**config.mk**
```make
export PLATFORM = asap7
export DESIGN_NAME = addsub_mp_seq
export DESIGN_NICKNAME = d
export VERILOG_FILES = /design/src/rtl/alu_pkg.sv /design/src/rtl/add_sub.sv /design/src/rtl/addsub_mp_seq.sv
export SDC_FILE = /design/constraint.sdc
export NUM_CORES = 1
export LEC_CHECK = 0
export BUFFER_PORTS_ARGS = -buffer_cell BUFx2_ASAP7_75t_R
export CORE_MARGIN = 1.2
export CORE_UTILIZATION = 53
export CORNER = BC
export DETAILED_ROUTE_END_ITERATION = 10
export PLACE_DENSITY = 0.79
export SLEW_MARGIN = 40
export SYNTH_ARGS = -nofsm -noshare
export SYNTH_HDL_FRONTEND = slang
export SYNTH_SLANG_ARGS = --single-unit
```
**constraint.sdc**
```tcl
# times in ps, capacitances in fF
create_clock -name clk -period 420 [get_ports clk]
set_clock_uncertainty 15 [all_clocks]
set_input_delay 63 -clock clk [delete_from_list [all_inputs] [get_ports clk]]
set_output_delay 63 -clock clk [all_outputs]
set_load 1 [all_outputs]
```
**src/rtl/alu_pkg.sv**
```systemverilog
// rtl/alu_pkg.sv - shared FSM state encoding and op codes for the ALU add/sub path
package alu_pkg;

    typedef enum logic [1:0] {
        IDLE = 2'd0,
        RUN  = 2'd1,
        DONE = 2'd2
    } state_t;

    localparam logic OP_ADD = 1'b0;
    localparam logic OP_SUB = 1'b1;

endpackage

```
**src/rtl/add_sub.sv**
```systemverilog
// rtl/add_sub.sv - combinational adder/subtractor with carry/borrow input
module add_sub #(
    parameter int DATA_SIZE = 17
) (
    input  logic [DATA_SIZE-1:0] a,
    input  logic [DATA_SIZE-1:0] b,
    input  logic                 cin,
    input  logic                 operation,
    output logic [DATA_SIZE-1:0] s
);

    // operation=1: a+b+cin; operation=0: a-b-cin (cin acts as borrow-in)
    always_comb begin
        s = '0;
        if (operation) begin
            s = a + b + DATA_SIZE'(cin);
        end else begin
            s = a - b - DATA_SIZE'(cin);
        end
    end

endmodule

```
**src/rtl/addsub_mp_seq.sv**
```systemverilog
// rtl/addsub_mp_seq.sv - multi-precision add/subtract sequencer over one shared word adder
module addsub_mp_seq
    import alu_pkg::*;
#(
    parameter int WORD_W    = 16,
    parameter int NUM_WORDS = 4
) (
    input  logic                        clk,
    input  logic                        rst_n,
    input  logic                        start,
    input  logic                        op_sub,
    input  logic [WORD_W*NUM_WORDS-1:0] a,
    input  logic [WORD_W*NUM_WORDS-1:0] b,
    input  logic                        abort,
    output logic                        ready,
    output logic                        busy,
    output logic                        done,
    output logic [WORD_W*NUM_WORDS-1:0] result,
    output logic                        cout,
    output logic                        overflow
);

    localparam int TOT_W = WORD_W * NUM_WORDS;
    localparam int IDX_W = (NUM_WORDS > 1) ? $clog2(NUM_WORDS) : 1;
    localparam logic [IDX_W-1:0] LAST_IDX = IDX_W'(NUM_WORDS - 1);

    state_t             state;
    state_t             state_nxt;
    logic [TOT_W-1:0]   a_r;
    logic [TOT_W-1:0]   b_r;
    logic               op_sub_r;
    logic [IDX_W-1:0]   idx;
    logic               carry;
    logic [WORD_W-1:0]  a_word;
    logic [WORD_W-1:0]  b_word;
    logic [WORD_W-1:0]  b_eff;
    logic [WORD_W:0]    s;
    logic               last;

    always_comb begin
        a_word = '0;
        b_word = '0;
        for (int w = 0; w < NUM_WORDS; w++) begin
            if (idx == IDX_W'(w)) begin
                a_word = a_r[w*WORD_W +: WORD_W];
                b_word = b_r[w*WORD_W +: WORD_W];
            end
        end
    end

    // Subtraction is a + ~b + 1: the +1 comes from the carry seeded at start
    assign b_eff = b_word ^ {WORD_W{op_sub_r}};
    assign last  = (idx == LAST_IDX);

    add_sub #(
        .DATA_SIZE(WORD_W + 1)
    ) u_add_sub (
        .a        ({1'b0, a_word}),
        .b        ({1'b0, b_eff}),
        .cin      (carry),
        .operation(1'b1),
        .s        (s)
    );

    always_comb begin
        state_nxt = state;
        case (state)
            IDLE: if (start) state_nxt = RUN;
            RUN: begin
                if (abort) begin
                    state_nxt = IDLE;
                end else if (last) begin
                    state_nxt = DONE;
                end
            end
            DONE:    state_nxt = IDLE;
            default: state_nxt = IDLE;
        endcase
    end

    assign ready = (state == IDLE);
    assign busy  = (state == RUN);
    assign done  = (state == DONE);

    always_ff @(posedge clk or negedge rst_n) begin
        if (!rst_n) begin
            state    <= IDLE;
            a_r      <= '0;
            b_r      <= '0;
            op_sub_r <= OP_ADD;
            idx      <= '0;
            carry    <= 1'b0;
            result   <= '0;
            cout     <= 1'b0;
            overflow <= 1'b0;
        end else begin
            state <= state_nxt;
            case (state)
                IDLE: begin
                    if (start) begin
                        a_r      <= a;
                        b_r      <= b;
                        op_sub_r <= op_sub;
                        idx      <= '0;
                        carry    <= (op_sub == OP_SUB);
                    end
                end
                RUN: begin
                    if (!abort) begin
                        for (int w = 0; w < NUM_WORDS; w++) begin
                            if (idx == IDX_W'(w)) begin
                                result[w*WORD_W +: WORD_W] <= s[WORD_W-1:0];
                            end
                        end
                        carry <= s[WORD_W];
                        idx   <= idx + 1'b1;
                        if (last) begin
                            cout     <= s[WORD_W];
                            overflow <= (a_word[WORD_W-1] == b_eff[WORD_W-1]) &&
                                        (s[WORD_W-1] != a_word[WORD_W-1]);
                        end
                    end
                end
                default: ;
            endcase
        end
    end

endmodule

```
==> impl_results.md, run 1 <==
* #FFs+latches synth at 200
* Die Footprint at 421 um2
* HP Class: in -> reg
* GRT Residual Overflow at 0
* Reg clk slew, reported paths at roughly 17 ps
* GP Congestion at 0.554
* Startpoint Class: flip-flop
* H-tree depth at 4
* WP data arrival at 448 ps
* Vias in the first global route at approximately 12000
* F_max at approximately 2.4 GHz
* Number of vias per cell at ~7.0
* Max-slew violation count at 0
* Async set-or-reset flop fraction in the synthesized netlist at 100%
* M2 usage at 26.2%
* Post-placement cell count at 1684
* Slew headroom at 40.9%
* Final min period at a little over 400 ps
* ANT nets after route at 0
* Max-cap violations at 0
* GRT Util Overall at a little over a tenth
* Worst vdd ir at between 9000 and 10000 uV
* Clock Latency Late Sink at 66 ps
* Slew @ Worst Pin at 189 ps
* 1st-iter DRT viols at 386
* CP Class: reg -> reg
* Count of buffers from port buffering at 201
* CTS tree: built
* Crit path required time at 455 ps
* Avg Inst Size Synth at 0.144 um2
* Routing usage on M4 at 3.17%
* Root Driver: BUFx4
* Pwr/cell area at 27100 nW/um2
* Fin cells at approximately 1900
* Clock Tree Buf Depth at 2
* DRC at 0
* Ant. Diodes at 0
* Detailed Place HPWL at 2.80 mm
* Most frequent cell after synthesis: DFFASRHQNx1
* Fill cells at 1545
* Most used flip-flop cell after synthesis: DFFASRHQNx1
* Die Wd at 20.5 um
* Final hold vios at 0
* Number of gates resized after CTS at 0
* Share of cells above drive strength 1 at 39.6%
* Area leader, netlist: DFFASRHQNx1
* Core box area at 321 um2
* M3 global-route usage at 21.9%
* Outcome: finished clean
* First-pass GRT wire length at 6.09 mm
* Die height at 20.5 um
* RSZ-0062 raised after global routing: no
* Mapped Cells at approximately 1200
* Area contributors post-synth: DFFASRHQNx1 (44%), AO21x1 (8.0%), NOR2x1 (7.3%)
* CTS Sinks at 200
* Commonest cells in the netlist: DFFASRHQNx1 (200), AO21x1 (160), NOR2x1 (145)
* Final Util at 66.6%
* Register area share after synthesis at 43.5%
* DRT Wirelength at slightly below 4 mm
* I/O pin cnt at between 200 and 250
* Final period util at 98.5%
* Dpl cell area at 198 um2
* Cell area after layout at around 210 um2
* Global route hottest layer: M2
* Layout area overhead at 22.9%
* Largest net degree at the start of global routing at 74
* Detailed Routing Iterations Pass 1 at 4
* Num CTS Buffers at 17
* Footprint of the multi-input gates at 87.4 um2
* Placement Rows at 66
* Vias at around 13000
* Number of unique standard cell types used by synthesis at 41
* Fin worst setup slack at 6.44 ps
* Crit-path max FO at between 60 and 70
* Setup crit end kind: flip-flop
* FF+latch area at 75.8 um2
* Setup violators final at 0
* Drt wl/cell at between 2 and 2.5 um
* Synthesized cell area at around 170 um2
* Setup TNS at 0 ps
* Share of the synthesized area in the top cell type at 43.5%
* Starting Density at 54.2%
* Yosys warning total at 1
* Dpl ws at around 17 ps
* Fin nets at roughly 1800
* Leakage Power at ~110 nW
power breakdown:
part	internal, mW	switching [mW]	leakage, nW	total, mW
clock network	0.284	0.292	4.72	0.577
registers	1.12	0.261	23.3	1.38
logic	1.96	1.89	77.2	3.85
total	3.36	2.44	105	5.80
area by class of cell:
cell class	count	share of cell area, %
Multi-Input combinational cell	813	40.8
Sequential cell	200	35.4
Timing Repair Buffer	357	12.8
Tie cell	200	4.09
Inverter	118	2.42
Clock buffer	20	1.85
Tap cell	132	1.80
Clock inverter	12	0.777
per-stage QoR:
stage	hold slack, ps	total power [mW]
after CTS	2.86	5.78
after global placement	33.3	5.14
final	4.40	5.80
after floorplan	31.1	4.69
after global routing	2.07	6.00
after detailed placement	33.0	5.18
final timing paths:
kind / startpoint / to / slack (ps) / depth (start not counted)
worst max register to register: idx[0] / result[15] / 6 / 12
min in group asynchronous: rst_n / result[36] / 9 / 2
max in group asynchronous: rst_n / b_r[58] / 262 / 3
worst max-delay path: idx[0] / result[15] / 6 / 12
worst min-delay path: a[36] / a_r[36] / 4 / 3
worst min register to register: result[57] / result[57] / 34 / 2
placed cells by master, fill, tap and decap left out, types with 2 or more instances in the layout:
cell type and n:
NAND3x1 3, OR4x1 7, AOI211x1 24, BUFx8 2
DFFASRHQNx1 200, BUFx3 14, AO221x1 6, MAJx2 8
OAI21x1 9, BUFx2 330, INVx5 7, XOR2x2 7
OR3x1 16, INVx4 2, FAx1 2, BUFx4 2
AO21x1 160, CKINVDCx6p67 2, NOR3x1 4, TIEHIx1 200
AND3x1 9, OAI22x1 4, OA21x2 74, AOI22x1 4
AO211x2 36, INVx1 117, OA211x2 49, NOR2x1 145
NAND2x1 107, BUFx10 16, BUFx6f 11, XNOR2x2 29
AO22x1 10, OR2x2 25, AND2x2 56, AOI21x1 8
layer usage:
| metal | part of all wire, % | wire length [um] |
|---|---|---|
| M2 | 36 | 1390 |
| M3 | 49 | 1900 |
| M4 | 13 | 487 |
| M5 | 2.6 | 101 |
| M6 | 0 | 0 |
| M7 | 0 | 0 |
kinds of logic after synthesis:
kind of cell,Yosys count,synth area share [%]
xor gates and xnor gates,37,3.42
adders and majority gates,10,0.837
and+or+nand+nor,376,19.3
DFF,200,43.5
other,1,0.0251
buffers and inverters,194,6.34
AOI/OAI and AO/OA,390,26.6
worst max-delay path, stage by stage (launching register included):
cell	delay (ps)
DFFASRHQNx1	57
BUFx3	22
BUFx6f	17
AND2x2	39
AO211x2	21
AO32x1	22
AO33x2	29
AO221x1	27
AOI211x1	17
OR2x2	22
AO221x2	27
XNOR2x1	22
OA21x2	19
flip-flops by register name, indices dropped and copies added (netlist names):
signal / cells
cout: 1
result: 64
state: 2
idx: 2
carry: 1
b_r: 64
overflow: 1
a_r: 64
op_sub_r: 1
repair_timing:
item                                   CTS  global route
setup endpoints to repair                0            10
setup buffers                            0             4
endpoints found under the hold margin  130             2
hold buffers                           129             1
Note: power is estimated with default switching activity, not from simulation.
==> run 2: changes to the inputs <==
--- a/config.mk
+++ b/config.mk
@@ -14,4 +14,6 @@
 export SLEW_MARGIN = 40
 export SYNTH_ARGS = -nofsm -noshare
 export SYNTH_HDL_FRONTEND = slang
+export SYNTH_HIERARCHICAL = 1
+export SYNTH_MINIMUM_KEEP_SIZE = 0
 export SYNTH_SLANG_ARGS = --single-unit
==> run 2 against run 1 <==
  * The run now ends with setup timing unresolved
  * Synthesized cell count is 7.5% higher
  * Sequential share of layout area is 1.0 points lower
  * Critical path depth is 5 higher
  * Count of clock-buffer cells in the layout stayed put
  * Cell area is 3.0% higher
  * First-iteration DRC count is 17% lower
  * Routed wire length is 3.6% higher
  * Register-to-register slack worse by 9 ps
  * Synthesized area is 1.8% higher
  * Flip-flop and latch count stayed put
  * Fmax is 2.1% lower
  * Critical endpoint is now overflow
==> impl_results.md, run 2 <==
* Outcome: complete, but fails checks
* Failing checks: setup timing
* DRT Wirelength at 4.01 mm
* Most frequent cell after synthesis: AO21x1
* Final min period at between 400 and 500 ps
* HP Class: in -> reg
* Die Footprint at 428 um2
* Final period util at 101%
* Core box area at ~330 um2
* Ant. Diodes at 0
* First-pass GRT wire length at 6.20 mm
* Mapped Cells at 1298
* RSZ-0062 raised after global routing: yes
* #FFs+latches synth at 200
* Setup crit end kind: flip-flop
* CTS Sinks at 200
* Async set-or-reset flop fraction in the synthesized netlist at 100%
* Fill cells at 1631
* Placement Rows at 67
* F_max at about 2.4 GHz
* Avg Inst Size Synth at 0.137 um2
* Largest registers: a_r: 64 flops, b_r: 64 flops, result: 64 flops
* GRT Residual Overflow at 0
* Clock Tree Buf Depth at 2
* CP Class: reg -> reg
* Root Driver: BUFx4
* Detailed Place HPWL at approximately 3.0 mm
* Area leader, netlist: DFFASRHQNx1
* ANT nets after route at 0
* Number of vias per cell at 6.91
* Share of the synthesized area in the top cell type at between 40% and 50%
* Crit path required time at around 460 ps
* Crit-path max FO at 20
* Startpoint Class: flip-flop
* Largest net degree at the start of global routing at 70
* Fin nets at 1951
* Number of unique standard cell types used by synthesis at between 40 and 50
* Area contributors post-synth: DFFASRHQNx1 (43%), AO21x1 (12%), NOR2x1 (6.6%)
* Layout area overhead at 24.3%
* Synthesized cell area at between 150 and 200 um2
* Vias in the first global route at 12144
* Slew headroom at 56.1%
* Num CTS Buffers at 17
* Most common cell after layout, fill and taps aside: BUFx2
* Max-cap violations at 0
* Drt wl/cell at 2.05 um
* Detailed Routing Iterations Pass 1 at 4
* GRT Util Overall at between 10 and 15%
* DRC at 0
* Setup violators final at 1
* Vias at 13544
* Register area share after synthesis at between 40% and 50%
* Share of cells above drive strength 1 at 38.0%
* Die height at 20.7 um
* Most used flip-flop cell after synthesis: DFFASRHQNx1
* Max-slew violation count at 0
* Count of buffers from port buffering at 201
* Commonest cells in the netlist: AO21x1 (245), DFFASRHQNx1 (200), INVx1 (143)
* Yosys warning total at 33
* Final Util at 66.9%
* Slew @ Worst Pin at 141 ps
* H-tree depth at 4
* CTS tree: built
* Starting Density at between 50% and 60%
* WP data arrival at 458 ps
* Die Wd at 20.7 um
* 1st-iter DRT viols at 321
* Commonest non-fill, non-tap cells in the layout: BUFx2 (301), AO21x1 (244), TIEHIx1 (204), DFFASRHQNx1 (200), INVx1 (142)
* Reg clk slew, reported paths at 18 ps
* Clock Latency Late Sink at 66 ps
* I/O pin cnt at 202
* Fin worst setup slack at -2.38 ps
* GP Congestion at 0.566
* Final hold vios at 0
-- run 2: layer usage --
metal | part of all wire (%) | up-vias | routed length, um | track usage, %
M4 | 12 | 102 | 492 | 2.77
M2 | 36 | 7326 | 1440 | 26.8
M3 | 49 | 1023 | 1950 | 21.9
M6 | 0 | 0 | 0 | 0
M5 | 3.3 | 0 | 131 | 2.79
M7 | 0 | - | 0 | 0
M1 | - | 5093 | - | -
-- run 2: final cells by class --
type | count | area, um2 | area share [%]
tie cells | 208 | 9.10 | 4.13
clock buffers | 20 | 3.91 | 1.77
clock inverters | 12 | 2.81 | 1.28
flip-flops and latches | 200 | 75.8 | 34.4
inverters | 145 | 6.39 | 2.90
repair buffers | 377 | 30.3 | 13.8
multi-input cells | 865 | 88.1 | 40.0
well taps | 134 | 3.91 | 1.77
-- run 2: cells by family after synthesis --
kind of cell    synth area share [%]
buf+inv                         7.62
fa+ha+maj                       2.09
other cells                   0.0493
xor+xnor                        4.71
simple gates                    19.8
compound gates                  22.9
flops                           42.8
-- run 2: final timing paths --
check	from	endpoint	slack (ps)	cells after the start
max	idx[0]	overflow	-2	17
min	a[2]	a_r[2]	5	3
max reg2reg	idx[0]	overflow	-2	17
min reg2reg	a_r[50]	a_r[50]	33	2
max in group asynchronous	rst_n	result[57]	300	4
min in group asynchronous	rst_n	b_r[0]	11	3
-- run 2: worst max-delay path, cell delays in order (launching register included) --
cell	delay (ps)
DFFASRHQNx1	51
BUFx2	23
BUFx3	29
NAND2x1	9
OA211x2	26
AO21x1	23
AND2x2	20
MAJx2	20
AO32x1	24
AO31x2	17
AOI21x1	10
OA211x2	21
AO31x2	18
XNOR2x2	27
INVx2	7
AND5x1	27
AND4x1	21
AO221x1	15
-- run 2: timing repair --
item,CTS,global route
endpoints found under the hold margin,96,10
setup buffers,1,7
pin swaps,0,13
setup endpoints to repair,1,6
gates resized for setup,0,7
gates cloned,0,3
hold buffers,96,3
-- run 2: metrics by stage --
step,instance area (um2),TNS (ps),cells,setup slack [ps],hold WS [ps]
floorplan,187,-18.6,1504,-18.6,31.1
global placement,204,0,1816,7.93,32.4
detailed placement,204,0,1816,3.29,32.5
CTS,218,0,1945,3.31,3.01
global route,220,-18.8,1961,-9.65,1.66
finish,220,-2.38,1961,-2.38,4.62
Power of run 2 is left out: the tool's default activity adds up to more than one toggle a clock period on the data nets, which glitch-free logic cannot reach.
